==> src/rtl/ksa_pkg.sv <==
// Shared types and timing constants for the RC4 key-scheduling stage.
package ksa_pkg;

  typedef enum logic [3:0] {
    IDLE, INIT, RD_I, LD_I, RD_J, LD_J, WR_I, WR_J, DONE
  } state_t;

  localparam int S_SIZE          = 256;
  localparam int CYCLES_PER_ITER = 6;
  localparam int KSA_LATENCY     = S_SIZE * CYCLES_PER_ITER;
  localparam int INIT_CYCLES     = S_SIZE;

endpackage

==> src/rtl/key_byte_select.sv <==
// Picks key byte kidx out of the latched key; byte 0 is the most significant byte.
module key_byte_select #(
  parameter int KEY_BYTES = 3,
  parameter int KEY_WIDTH = 8*KEY_BYTES,
  parameter int KIW       = 2
) (
  input  logic [KEY_WIDTH-1:0] key,
  input  logic [KIW-1:0]       kidx,
  output logic [7:0]           key_byte
);

  logic [KEY_BYTES-1:0][7:0] bytes;

  genvar g;
  generate
    for (g = 0; g < KEY_BYTES; g++) begin : g_byte
      assign bytes[g] = key[KEY_WIDTH-1-8*g -: 8];
    end
  endgenerate

  // Compare-and-select keeps out-of-range kidx codes harmless for non-power-of-2 key sizes.
  always_comb begin
    key_byte = '0;
    for (int k = 0; k < KEY_BYTES; k++)
      if (kidx == KIW'(k)) key_byte = bytes[k];
  end

endmodule

==> src/rtl/ksa_scheduler.sv <==
// RC4 key scheduler: permutes S in place, 6 cycles per i, all memory outputs registered.
// Optional KSA_INIT_EN adds an INIT pass writing S[a]=a before scheduling.
module ksa_scheduler
  import ksa_pkg::*;
#(
  parameter int KEY_BYTES = 3,
  parameter int KEY_WIDTH = 8*KEY_BYTES
) (
  input  logic                 clk,
  input  logic                 reset,
  input  logic                 start,
  input  logic [KEY_WIDTH-1:0] secret_key,
  input  logic                 done_ack,
  output logic [7:0]           s_mem_addr,
  input  logic [7:0]           s_mem_data_read,
  output logic [7:0]           s_mem_data_write,
  output logic                 s_mem_wren,
  output logic                 busy,
  output logic                 done
);

  localparam int KIW = (KEY_BYTES > 1) ? $clog2(KEY_BYTES) : 1;

  state_t               state, state_n;
  logic [7:0]           i, i_n, j, j_n, si, si_n;
  logic [KIW-1:0]       kidx, kidx_n;
  logic [KEY_WIDTH-1:0] key_q, key_n;
  logic [7:0]           addr_n, wdata_n;
  logic                 wren_n, busy_n, done_n;
  logic [7:0]           kbyte, j_sum;

  key_byte_select #(
    .KEY_BYTES(KEY_BYTES),
    .KEY_WIDTH(KEY_WIDTH),
    .KIW      (KIW)
  ) u_ksel (
    .key     (key_q),
    .kidx    (kidx),
    .key_byte(kbyte)
  );

  assign j_sum = j + s_mem_data_read + kbyte;

  // Outputs are computed for the next state so the RAM sees them registered.
  always_comb begin
    state_n = state;
    i_n     = i;
    j_n     = j;
    si_n    = si;
    kidx_n  = kidx;
    key_n   = key_q;
    addr_n  = s_mem_addr;
    wdata_n = s_mem_data_write;
    wren_n  = 1'b0;
    busy_n  = busy;
    done_n  = done;
    case (state)
      IDLE: if (start) begin
        key_n  = secret_key;
        i_n    = '0;
        j_n    = '0;
        kidx_n = '0;
        busy_n = 1'b1;
        addr_n = '0;
`ifdef KSA_INIT_EN
        wdata_n = '0;
        wren_n  = 1'b1;
        state_n = INIT;
`else
        state_n = RD_I;
`endif
      end
`ifdef KSA_INIT_EN
      INIT: begin
        if (i == 8'hFF) begin
          i_n     = '0;
          addr_n  = '0;
          state_n = RD_I;
        end else begin
          i_n     = i + 8'd1;
          addr_n  = i + 8'd1;
          wdata_n = i + 8'd1;
          wren_n  = 1'b1;
        end
      end
`endif
      RD_I: state_n = LD_I;
      LD_I: begin
        si_n    = s_mem_data_read;
        j_n     = j_sum;
        addr_n  = j_sum;
        state_n = RD_J;
      end
      RD_J: state_n = LD_J;
      LD_J: begin
        addr_n  = i;
        wdata_n = s_mem_data_read;
        wren_n  = 1'b1;
        state_n = WR_I;
      end
      WR_I: begin
        addr_n  = j;
        wdata_n = si;
        wren_n  = 1'b1;
        state_n = WR_J;
      end
      WR_J: begin
        if (i == 8'hFF) begin
          busy_n  = 1'b0;
          done_n  = 1'b1;
          state_n = DONE;
        end else begin
          i_n     = i + 8'd1;
          kidx_n  = (kidx == KIW'(KEY_BYTES-1)) ? '0 : kidx + 1'b1;
          addr_n  = i + 8'd1;
          state_n = RD_I;
        end
      end
      DONE: if (done_ack) begin
        done_n  = 1'b0;
        state_n = IDLE;
      end
      default: state_n = IDLE;
    endcase
  end

  always_ff @(posedge clk) begin
    if (reset) begin
      state            <= IDLE;
      i                <= '0;
      j                <= '0;
      si               <= '0;
      kidx             <= '0;
      key_q            <= '0;
      s_mem_addr       <= '0;
      s_mem_data_write <= '0;
      s_mem_wren       <= 1'b0;
      busy             <= 1'b0;
      done             <= 1'b0;
    end else begin
      state            <= state_n;
      i                <= i_n;
      j                <= j_n;
      si               <= si_n;
      kidx             <= kidx_n;
      key_q            <= key_n;
      s_mem_addr       <= addr_n;
      s_mem_data_write <= wdata_n;
      s_mem_wren       <= wren_n;
      busy             <= busy_n;
      done             <= done_n;
    end
  end

endmodule

==> config.mk <==
export PLATFORM = asap7
export DESIGN_NAME = ksa_scheduler
export DESIGN_NICKNAME = d
export VERILOG_FILES = /design/src/rtl/ksa_pkg.sv /design/src/rtl/key_byte_select.sv /design/src/rtl/ksa_scheduler.sv
export SDC_FILE = /design/constraint.sdc
export NUM_CORES = 1
export LEC_CHECK = 0
export BUFFER_PORTS_ARGS = -buffer_cell BUFx4_ASAP7_75t_R
export CAP_MARGIN = 20
export CORE_MARGIN = 1.5
export CORE_UTILIZATION = 40
export CORNER = TC
export DETAILED_ROUTE_END_ITERATION = 10
export MAX_ROUTING_LAYER = M5
export PLACE_DENSITY = 0.66
export SLEW_MARGIN = 20
export SYNTH_ARGS = -nofsm -noshare
export SYNTH_HDL_FRONTEND = slang
export SYNTH_SLANG_ARGS = --single-unit
==> constraint.sdc <==
# times in ps, capacitances in fF
create_clock -name clk -period 591 [get_ports clk]
set_clock_uncertainty 15 [all_clocks]
set_input_delay 29.55 -clock clk [delete_from_list [all_inputs] [get_ports clk]]
set_output_delay 29.55 -clock clk [all_outputs]
set_load 2 [all_outputs]
==> results of run 1 <==
-- state kept, by name, indices dropped and copies added (netlist names) --
name,count
busy,1
done,1
i,8
j,8
key_q,24
kidx,2
s_mem_addr,8
s_mem_data_write,8
s_mem_wren,1
si,8
state,4
-- stage by stage --
step | setup slack, ps | instance area (um2) | total power [uW] | hold WS [ps]
final | 44.67 | 70.55 | 473.5 | 3.757
after global routing | 19.14 | 70.55 | 487.6 | 0.4673
after CTS | 47.06 | 70.26 | 474.5 | 2.402
after detailed placement | 50.85 | 65.22 | 334.1 | 46.52
after global placement | 61.08 | 65.22 | 333.2 | 46.78
after floorplan | 75.13 | 59.71 | 313.8 | 33.95
-- how the worst max path moves through the flow --
stage          startpoint       endpoint  slack [ps]
2_1_floorplan     kidx[1]  s_mem_addr[5]          75
3_3_place_gp      kidx[1]  s_mem_addr[7]          61
3_5_place_dp      kidx[1]  s_mem_addr[7]          51
4_1_cts           kidx[1]  s_mem_addr[7]          47
5_1_grt           kidx[1]  s_mem_addr[7]          19
6_report          kidx[1]  s_mem_addr[7]          45
-- synth_stat cells (2+ instances only) --
master	number	area [um2]
OR3x1	11	0.9623
AO21x1	44	3.849
NOR2x2	2	0.2916
NOR2x1	20	1.750
INVx2	3	0.1750
XNOR2x2	9	1.443
AND3x1	7	0.6124
OAI22x1	3	0.4374
AOI21x1	17	1.983
OAI21x1	5	0.5832
OR2x4	2	0.2333
BUFx3	2	0.1750
AOI221x1	3	0.6124
FAx1	8	1.633
NAND2x2	2	0.2916
AOI211x1	2	0.3499
OA22x2	8	1.166
OA21x2	14	1.429
OR4x1	3	0.3062
AND2x2	5	0.4374
INVx1	60	2.624
AND4x1	6	0.6124
BUFx2	30	2.187
DFFHQNx1	73	21.29
OA211x2	56	6.532
AO221x1	2	0.2916
MAJx2	3	0.3937
OR4x2	3	0.3499
NAND2x1	57	4.986
BUFx6f	2	0.2916
OR2x2	5	0.4374
-- per-layer routing --
layer | vias to the layer above | part of all wire, % | global-route usage (%)
M2 | 2327 | 44 | 15.31
M5 | 0 | 2.9 | 1.843
M7 | - | 0 | -
M1 | 1733 | - | -
M3 | 174 | 47 | 12.15
M6 | 0 | 0 | -
M4 | 32 | 5.9 | 1.847
-- report_power, final --
group	internal, uW	switching [uW]	total (uW)
clock network	88.1	53.5	142
registers	172	13.1	185
logic	73.3	73.2	147
total	334	140	474
-- timing repair --
item                                    in CTS  in global routing
hold buffers                                33                  0
endpoints found under the hold margin       42                  0
endpoints found under the setup margin       0                  0
setup buffers                                0                  0
gates resized for setup                      0                  0
-- tightest hold or removal path, stage by stage --
cell     delay, ps
BUFx2           15
BUFx4           24
OA211x2         30
-- kinds of logic (layout without fill, tap and decap cells) --
group,count (synthesis),after routing
xor gates and xnor gates,10,10
AOI/OAI and AO/OA,157,157
adders and majority gates,11,11
DFF,73,73
and+or+nand+nor,125,125
buffers and inverters,97,169
-- layout make-up --
type	instances	area (um2)	area share (%)
flip-flops and latches	73	21.29	30.17
inverters	63	2.799	3.968
repair buffers	90	8.296	11.76
well taps	88	2.566	3.637
clock buffers	16	2.639	3.740
multi-input cells	303	32.97	46.72
==> results by group, run 1 <==
STA
  – Fin crit share: 92.44%
  – Max_slew headroom: between 40% and 50%
  – Tmin final: roughly 550 ps
  – Max Fclk: approximately 1800 MHz
  – Pin slew with the least headroom to its limit: 185.1 ps
  – Setup TNS: 0 ps
  – Final Hold Violating Endpoints: 0
  – # setup viols final: 0
  – Pins Over Slew Limit: 0
  – RSZ-0062 raised after global routing: no

Cells and area
  – Share of cells above drive strength 1: between 40% and 50%
  – Filler cells: roughly 750
  – Most frequent cells in the layout: 73 x DFFHQNx1, 63 x BUFx4, 60 x INVx1
  – Post-route core utilization: slightly below 50%
  – Area grow syn2layout: 18.17%
  – Commonest non-fill, non-tap cell in the layout: DFFHQNx1
  – Non-filler cells, final: ~630
  – Antenna Cells: 0
  – Nets: around 600

Synth
  – Syn avg cell area: ~0.13 um2
  – Async set or reset register ratio after synthesis: 0%
  – XOR/XNOR Fraction of Synth Area: ~2.7%
  – Ys Warns: 1
  – Syn nets: between 500 and 600
  – Post-Synthesis Cells: about 470
  – Mapped cell area: between 50 and 60 um2
  – Post-synthesis compound-gate area fraction: a little under 30%
  – Top_reg_cell synth: DFFHQNx1
  – Simple-gate portion of the synthesized area: about a fifth
  – Synthesized flop and latch total: 73
  – Register area share after synthesis: a little over a third
  – Adder-cell share of the synthesized area: 3.394%
  – Largest family of logic cells by synthesized area: compound AO/OA/AOI/OAI gates
  – Distinct cell type count after synthesis: 37

Global routing
  – Total track usage: around 8.3%
  – Maximum number of pins on one net before global-route repair: 46
  – First-pass GRT wire length: about 1900 um
  – Vias in the first global route: a little over 4000
  – Overflow after GRT: 0

Worst setup path
  – R2R Path Start: kidx[1]
  – Crit-path slowest cell: FAx1
  – Reg2Reg Capture Point: s_mem_addr[7]
  – Worst setup SP type: flip-flop
  – Largest stage delay on the critical path: between 100 and 150 ps
  – CP Depth: 10
  – Critical path class: flip-flop to flip-flop
  – Cell Chain, Critical Path: BUFx3 > NAND2x1 > OA211x2 > AO21x1 > FAx1 > OA211x2 > AOI21x1 > AND4x1 > OAI21x1 > AOI221x1
  – Setup slack, reg-to-reg: between 40 and 50 ps
  – Worst path arrival time: ~580 ps
  – CP endpoint kind: flip-flop
  – Cell repeated most along the worst path: OA211x2
  – Required time of the critical path: ~630 ps
  – CP top delay family: compound AO/OA/AOI/OAI gates
  – R2R cell count: 10
  – Buf/Inv on CP: 1
  – Crit Path Max Fanout: 12

Drt
  – DRC: 0
  – Drt pass-1 iters: 4
  – Routed len/inst: ~1.9 um
  – WL M4: 70 um
  – Via density per instance: 6.739
  – Final WL: around 1200 um
  – M2 WL: roughly 520 um
  – 1st-iter DRT viols: 79
  – WL M3: 551 um
  – Antenna viol nets, final: 0
  – Via count: about 4300

Pwr
  – Lkg Pwr: approximately 0.064 uW
  – Pwr dens: between 6000 and 7000 nW/um2
  – Worst vdd ir: between 1.5 and 2 mV

Run status
  – Outcome: finished, final reports clean

Floorplanning
  – Die Y-Extent: about 15 um
  – Row count: 44
  – Initial Utilization: roughly 40%
  – Die width: between 15 and 20 um
  – Io pins: 55
  – Core outline area: between 100 and 150 um2
  – Die area: between 200 and 250 um2

Clock tree
  – H-tree depth: 3
  – CTS Sinks: 73
  – Clock root cell: BUFx4
  – CTS max path bufs: 2
  – Skew-Pair Late Insertion Delay: about 64 ps
  – CTS tree: done
  – Worst-path clk slew: about 24 ps
  – Num CTS Buffers: 9

Hold path
  – Hold Crit Endpoint: key_q[17]
  – Worst hold path cell count: 3
  – Worst hold start: secret_key[17]
  – Hold crit path type: input pin to flip-flop

Place
  – Gpl congestion: about 0.6
  – Number of port buffers: 54
  – HPWL reported at the end of detailed placement: roughly 870 um
  – Cells after DPL: 582

Job
  – Max_cap viols: 0
No activity file was read; power rests on OpenSTA's default activity.
==> inputs of run 2 (changes only) <==
--- a/config.mk
+++ b/config.mk
@@ -7,6 +7,7 @@
 export LEC_CHECK = 0
 export BUFFER_PORTS_ARGS = -buffer_cell BUFx4_ASAP7_75t_R
 export CAP_MARGIN = 20
+export CORE_ASPECT_RATIO = 0.8
 export CORE_MARGIN = 1.5
 export CORE_UTILIZATION = 40
 export CORNER = TC
==> run 2 against run 1 <==
Compared with the run above:
- the flow now finishes with violations (hold timing)
- worst setup slack got worse by 4.8 ps
- non-clock buffer count down 1
- combinational power about the same
- critical path type unchanged
- die area rose by 0.20%
- total power fell by 11%
- largest power group unchanged
- sequential power is essentially flat
- sequential share of layout area grew 0.68 points
- critical endpoint unchanged
==> results by group, run 2 (same netlist as run 1, synthesis figures left out) <==
STA
  – Pin slew with the least headroom to its limit: 183.5 ps (was 185.1 ps)
  – Fin crit share: 93.26% (was 92.44%)
  – Max_slew headroom: 42.64% (was 42.17%)
  – # setup viols final: 0 (unchanged)
  – Setup TNS: 0 ps (unchanged)
  – Max Fclk: 1814 MHz (was 1830 MHz)
  – Final Hold Violating Endpoints: 1 (was 0)
  – Pins Over Slew Limit: 0 (unchanged)
  – Minimum hold slack: -0.5104 ps (was 3.757 ps)
  – RSZ-0062 raised after global routing: no (unchanged)
  – Tmin final: 551.2 ps (was 546.3 ps)
  – PnR worst setup slack: 39.84 ps (was 44.67 ps)

Place
  – Gpl congestion: 0.5840 (was 0.6095)
  – Cells after DPL: 574 (was 582)
  – Pre-CTS setup slack: 48.10 ps (was 50.85 ps)
  – Number of port buffers: 54 (unchanged)
  – HPWL reported at the end of detailed placement: 884.6 um (was 874 um)

Global routing
  – Vias in the first global route: 4114 (was 4098)
  – Maximum number of pins on one net before global-route repair: 46 (unchanged)
  – Overflow after GRT: 0 (unchanged)
  – First-pass GRT wire length: 1949 um (was 1940 um)
  – Total track usage: 8.353% (was 8.315%)

Cells and area
  – Largest Register: key_q (unchanged)
  – Max reg flops: 24 (unchanged)
  – Non-filler cells, final: 621 (was 633)
  – Antenna Cells: 0 (unchanged)
  – Share of cells above drive strength 1: 40.11% (was 40.55%)
  – Post-route core utilization: 46.94% (was 48.66%)
  – Area grow syn2layout: 15.56% (was 18.17%)
  – Commonest non-fill, non-tap cell in the layout: DFFHQNx1 (unchanged)
  – Nets: 583 (was 584)
  – Most frequent cells in the layout: 73 x DFFHQNx1, 63 x BUFx4, 60 x INVx1 (unchanged)

Drt
  – 1st-iter DRT viols: 122 (was 79)
  – Via count: 4348 (was 4266)
  – Drt pass-1 iters: 3 (was 4)
  – DRC: 0 (unchanged)
  – Routed len/inst: 1.953 um (was 1.861 um)
  – Antenna viol nets, final: 0 (unchanged)
  – Via density per instance: 7.002 (was 6.739)
  – Final WL: 1213 um (was 1178 um)

Clock tree
  – Skew-Pair Late Insertion Delay: 63 ps (was 64 ps)
  – Total setup buffers inserted after CTS: 0 (unchanged)
  – CTS tree: done (unchanged)
  – CTS max path bufs: 2 (unchanged)
  – PostCTS Resize Cnt: 0 (unchanged)
  – Worst-path clk slew: 22 ps (was 24 ps)
  – CTS Sinks: 73 (unchanged)
  – H-tree depth: 3 (unchanged)
  – Num CTS Buffers: 9 (unchanged)
  – Clock root cell: BUFx4 (unchanged)

Worst setup path
  – Buf/Inv on CP: 1 (unchanged)
  – Crit-path slowest cell: FAx1 (unchanged)
  – Cell repeated most along the worst path: OA211x2 (unchanged)
  – Required time of the critical path: 623 ps (was 625 ps)
  – Critical path class: flip-flop to flip-flop (unchanged)
  – Crit Path Max Fanout: 12 (unchanged)
  – CP endpoint kind: flip-flop (unchanged)
  – Worst path arrival time: 583 ps (was 580 ps)
  – CP top delay family: compound AO/OA/AOI/OAI gates (unchanged)
  – Largest stage delay on the critical path: 131 ps (was 129 ps)
  – Worst setup SP type: flip-flop (unchanged)
  – Cell Chain, Critical Path: BUFx3 > NAND2x1 > OA211x2 > AO21x1 > FAx1 > OA211x2 > AOI21x1 > AND4x1 > OAI21x1 > AOI221x1 (unchanged)

Floorplanning
  – Initial Utilization: 40.63% (was 41.18%)
  – Core outline area: 147.0 um2 (was 145.0 um2)
  – Die area: 232.0 um2 (was 231.6 um2)
  – Row count: 40 (was 44)
  – Io pins: 55 (unchanged)
  – Die Y-Extent: 13.93 um (was 15.22 um)
  – Die width: 16.66 um (was 15.22 um)

Job
  – Max_cap viols: 0 (unchanged)

Run status
  – Failing checks: hold timing
  – Outcome: finished with violations (was finished, final reports clean)

Pwr
  – Pint: 286.4 uW (was 333.6 uW)
  – Pwr dens: 6099 nW/um2 (was 6712 nW/um2)
  – Power share of the combinational group: 34.9% (was 31.0%)
  – Sw power: 134.3 uW (was 139.9 uW)
  – Clock power frac: 21.0% (was 29.9%)
  – Worst vdd ir: 1.917 mV (was 1.640 mV)
  – Lkg Pwr: 0.06183 uW (was 0.06394 uW)
  – Sw frac: 31.92% (was 29.54%)
  – Flop pwr share: 44.1% (was 39.1%)

Hold path
  – Hold crit path type: input pin to flip-flop (unchanged)
run 2: cell types whose count changed in the layout (fill, tap and decap cells not counted):
cell / delta
BUFx10: -2
BUFx24: -2
BUFx2: +1
BUFx4f: -1
run 2: path summary, 6_finish.rpt:
path / from / slack, ps / to / cells after the start
max reg2reg: kidx[1] / 40 / s_mem_addr[7] / 10
min reg2reg: s_mem_addr[3] / 43 / s_mem_addr[3] / 1
max: kidx[1] / 40 / s_mem_addr[7] / 10
min: reset / -0.5 / s_mem_addr[2] / 2
run 2: power groups by stage:
stage	combinational (uW)	clock (uW)	sequential, uW
CTS	147	89.8	185
floorplan	127	0	187
finish	147	88.4	185
detailed placement	143	0	192
global route	155	94.1	186
global placement	142	0	192
run 2: repair_timing:
| item | 4_1_cts | 5_1_grt |
|---|---|---|
| hold buffers | 32 | 0 |
| endpoints found under the hold margin | 32 | 0 |
| setup endpoints to repair | 0 | 0 |
run 2: area by class of cell:
type,count,area [um2]
inverters,63,2.799
repair buffers,89,8.223
multi-input cells,303,32.97
fillers,750,77.97
well taps,80,2.333
clock buffers,13,1.385
flip-flops and latches,73,21.29
run 2: metrics by stage:
stage | cell area, um2 | power [uW]
after CTS | 68.70 | 422.4
after floorplan | 59.71 | 313.8
after global placement | 64.98 | 333.5
after global routing | 68.99 | 435.9
final | 68.99 | 420.8
after detailed placement | 64.98 | 334.7
run 2: layer usage:
metal / track usage (%) / routed length, um
M2: 15.57 / 533
M3: 11.50 / 547
M4: 2.460 / 95
M5: 1.929 / 36
M6: - / 0
M7: - / 0
==> inputs of run 3 (changes only) <==
--- a/config.mk
+++ b/config.mk
@@ -9,11 +9,12 @@
 export CAP_MARGIN = 20
 export CORE_ASPECT_RATIO = 0.8
 export CORE_MARGIN = 1.5
-export CORE_UTILIZATION = 40
+export CORE_UTILIZATION = 55
 export CORNER = TC
 export DETAILED_ROUTE_END_ITERATION = 10
 export MAX_ROUTING_LAYER = M5
-export PLACE_DENSITY = 0.66
+export PLACE_DENSITY = 0.83
+export RECOVER_POWER = 100
 export SLEW_MARGIN = 20
 export SYNTH_ARGS = -nofsm -noshare
 export SYNTH_HDL_FRONTEND = slang
==> constraint.sdc (replaced) <==
# times in ps, capacitances in fF
create_clock -name clk -period 700 [get_ports clk]
set_clock_uncertainty 15 [all_clocks]
set_input_delay 35 -clock clk [delete_from_list [all_inputs] [get_ports clk]]
set_output_delay 35 -clock clk [all_outputs]
set_load 2 [all_outputs]
==> run 3 against run 2 <==
Compared with the run above:
- the run now ends clean
- first-iteration DRC count increased by 18%
- cell count decreased by 1.6%
- largest cell class unchanged
- fmax decreased by 0.54%
- wire length decreased by 4.5%
- global-route usage increased by 1.9 points
- clock power increased by 21%
- sequential cell count unchanged
- non-clock buffer count decreased by 1
- worst setup slack improved by 110 ps
- combinational power decreased by 16%
- utilization increased by 18 points
==> results by group, run 3 (same netlist as run 1, synthesis figures left out) <==
Run status
  – Outcome: finished, final reports clean (was finished with violations)

Clock tree
  – CTS max path bufs: 2 (unchanged)
  – H-tree depth: 3 (unchanged)
  – Total setup buffers inserted after CTS: 0 (unchanged)
  – Skew-Pair Late Insertion Delay: 64 ps (was 63 ps)
  – CTS Sinks: 73 (unchanged)
  – CTS tree: done (unchanged)
  – Clock root cell: BUFx4 (unchanged)
  – PostCTS Resize Cnt: 0 (unchanged)
  – Num CTS Buffers: 9 (unchanged)
  – Cts hold-fix bufs: 32 (unchanged)
  – Worst-path clk slew: 24 ps (was 22 ps)

Floorplanning
  – Die width: 14.65 um (was 16.66 um)
  – Row count: 34 (was 40)
  – Initial Utilization: 56.02% (was 40.63%)
  – Core outline area: 106.6 um2 (was 147.0 um2)
  – Die Y-Extent: 12.32 um (was 13.93 um)
  – Die area: 180.4 um2 (was 232.0 um2)
  – Io pins: 55 (unchanged)

Worst setup path
  – CP top delay family: adder cells (was compound AO/OA/AOI/OAI gates)
  – Largest stage delay on the critical path: 124 ps (was 131 ps)
  – R2R cell count: 11 (was 10)
  – Crit Path Max Fanout: 21 (was 12)
  – Worst setup SP type: flip-flop (unchanged)
  – Buf/Inv on CP: 1 (unchanged)
  – R2R Path Start: kidx[1] (unchanged)
  – Crit. Startpoint: kidx[1] (unchanged)
  – Reg2Reg Capture Point: s_mem_addr[5] (was s_mem_addr[7])
  – CP endpoint kind: flip-flop (unchanged)
  – Critical path class: flip-flop to flip-flop (unchanged)
  – Setup slack, reg-to-reg: 146 ps (was 40 ps)
  – Required time of the critical path: 736 ps (was 623 ps)
  – CP Capture Point: s_mem_addr[5] (was s_mem_addr[7])
  – CP Depth: 11 (was 10)
  – Worst path arrival time: 590 ps (was 583 ps)
  – Cell Chain, Critical Path: NAND2x1 > OA211x2 > AO21x1 > FAx1 > FAx1 > INVx1 > MAJx2 > MAJx2 > XNOR2x2 > OA211x2 > AOI21x1 (was BUFx3 > NAND2x1 > OA211x2 > AO21x1 > FAx1 > OA211x2 > AOI21x1 > AND4x1 > OAI21x1 > AOI221x1)
  – Crit-path slowest cell: DFFHQNx1 (was FAx1)

Cells and area
  – Filler cells: 530 (was 750)
  – Non-filler cells, final: 611 (was 621)
  – Finished Cell Area: 69.36 um2 (was 68.99 um2)
  – Max reg flops: 24 (unchanged)
  – Commonest non-fill, non-tap cell in the layout: DFFHQNx1 (unchanged)
  – Sequential Area: 21.29 um2 (unchanged)
  – Largest Register: key_q (unchanged)
  – Nets: 582 (was 583)
  – Area grow syn2layout: 16.17% (was 15.56%)
  – Multi-input logic area: 32.83 um2 (was 32.97 um2)
  – Share of cells above drive strength 1: 39.78% (was 40.11%)
  – Antenna Cells: 0 (unchanged)
  – Most frequent cells in the layout: 73 x DFFHQNx1, 63 x BUFx4, 60 x INVx1 (unchanged)

Place
  – Post-DP Area: 64.55 um2 (was 64.98 um2)
  – Cells after DPL: 561 (was 574)
  – Number of port buffers: 54 (unchanged)
  – Gpl congestion: 0.6273 (was 0.5840)
  – Pre-CTS setup slack: 146.4 ps (was 48.10 ps)
  – HPWL reported at the end of detailed placement: 835.3 um (was 884.6 um)

Drt
  – Via count: 4341 (was 4348)
  – Via density per instance: 7.105 (was 7.002)
  – 1st-iter DRT viols: 144 (was 122)
  – Routed len/inst: 1.895 um (was 1.953 um)
  – WL M3: 539 um (was 547 um)
  – WL M4: 119 um (was 95 um)
  – M2 WL: 460 um (was 533 um)
  – DRC: 0 (unchanged)
  – Drt pass-1 iters: 4 (was 3)
  – Final WL: 1158 um (was 1213 um)
  – Antenna viol nets, final: 0 (unchanged)

STA
  – Pins Over Slew Limit: 0 (unchanged)
  – Fin crit share: 79.17% (was 93.26%)
  – # setup viols final: 0 (unchanged)
  – Max_slew headroom: 12.21% (was 42.64%)
  – Max Fclk: 1805 MHz (was 1814 MHz)
  – Minimum hold slack: 4.448 ps (was -0.5104 ps)
  – Final Hold Violating Endpoints: 0 (was 1)
  – Setup TNS: 0 ps (unchanged)
  – PnR worst setup slack: 145.8 ps (was 39.84 ps)
  – Pin slew with the least headroom to its limit: 280.9 ps (was 183.5 ps)
  – RSZ-0062 raised after global routing: no (unchanged)
  – Tmin final: 554.2 ps (was 551.2 ps)

Global routing
  – Overflow after GRT: 0 (unchanged)
  – Total track usage: 10.29% (was 8.353%)
  – Maximum number of pins on one net before global-route repair: 46 (unchanged)
  – First-pass GRT wire length: 1883 um (was 1949 um)
  – Vias in the first global route: 4040 (was 4114)

Pwr
  – Lkg Pwr: 0.06297 uW (was 0.06183 uW)
  – Pwr dens: 5586 nW/um2 (was 6099 nW/um2)
  – Worst vdd ir: 1.719 mV (was 1.917 mV)

Hold path
  – Hold crit path type: input pin to flip-flop (unchanged)

Job
  – Max_cap viols: 0 (unchanged)
==> run 3: cell count changes in the layout (fill, tap and decap cells not counted) <==
cell,before,now
INVx3,0,3
OR4x1,3,4
OR4x2,3,2
NAND2x1,57,59
BUFx4f,1,0
BUFx24,0,2
NAND2x2,2,0
BUFx3,1,0
BUFx2,34,32
INVx5,0,1
==> run 3: report_power, final <==
group	leakage (uW)	internal, uW	switching, uW
sequential	0.0162	145	11.1
clock	0.00317	60.0	46.8
combinational	0.0436	62.0	62.1
==> run 3: worst min-delay path by stage <==
stage,from,endpoint,depth (start not counted)
finish,reset,i[7],2
global route,secret_key[9],key_q[9],3
CTS,reset,i[4],2
detailed placement,s_mem_addr[3],s_mem_addr[3],1
global placement,s_mem_addr[3],s_mem_addr[3],1
floorplan,secret_key[4],key_q[4],1
==> run 3: layer usage <==
layer	GRT usage [%]	part of all wire, %	up-vias
M7	-	0	-
M6	-	0	0
M5	2.118	3.3	0
M4	2.882	10	36
M3	14.63	47	256
M2	19.03	40	2321
M1	-	-	1728
==> run 3: through the flow <==
stage                     total power, uW  util (%)
after floorplan                     264.9         -
after detailed placement            281.9     60.56
final                               387.4     65.08
after global routing                398.2     65.08
after global placement              280.1     60.56
after CTS                           387.8     64.92
==> run 3: final cells by class <==
| class | instances | area share [%] |
|---|---|---|
| clock inverter | 4 | 0.4625 |
| clock buffer | 12 | 2.880 |
| tap | 68 | 2.859 |
| multi-input combinational | 303 | 47.34 |
| sequential | 73 | 30.69 |
| timing repair buffer | 88 | 11.73 |
| inverter | 63 | 4.036 |
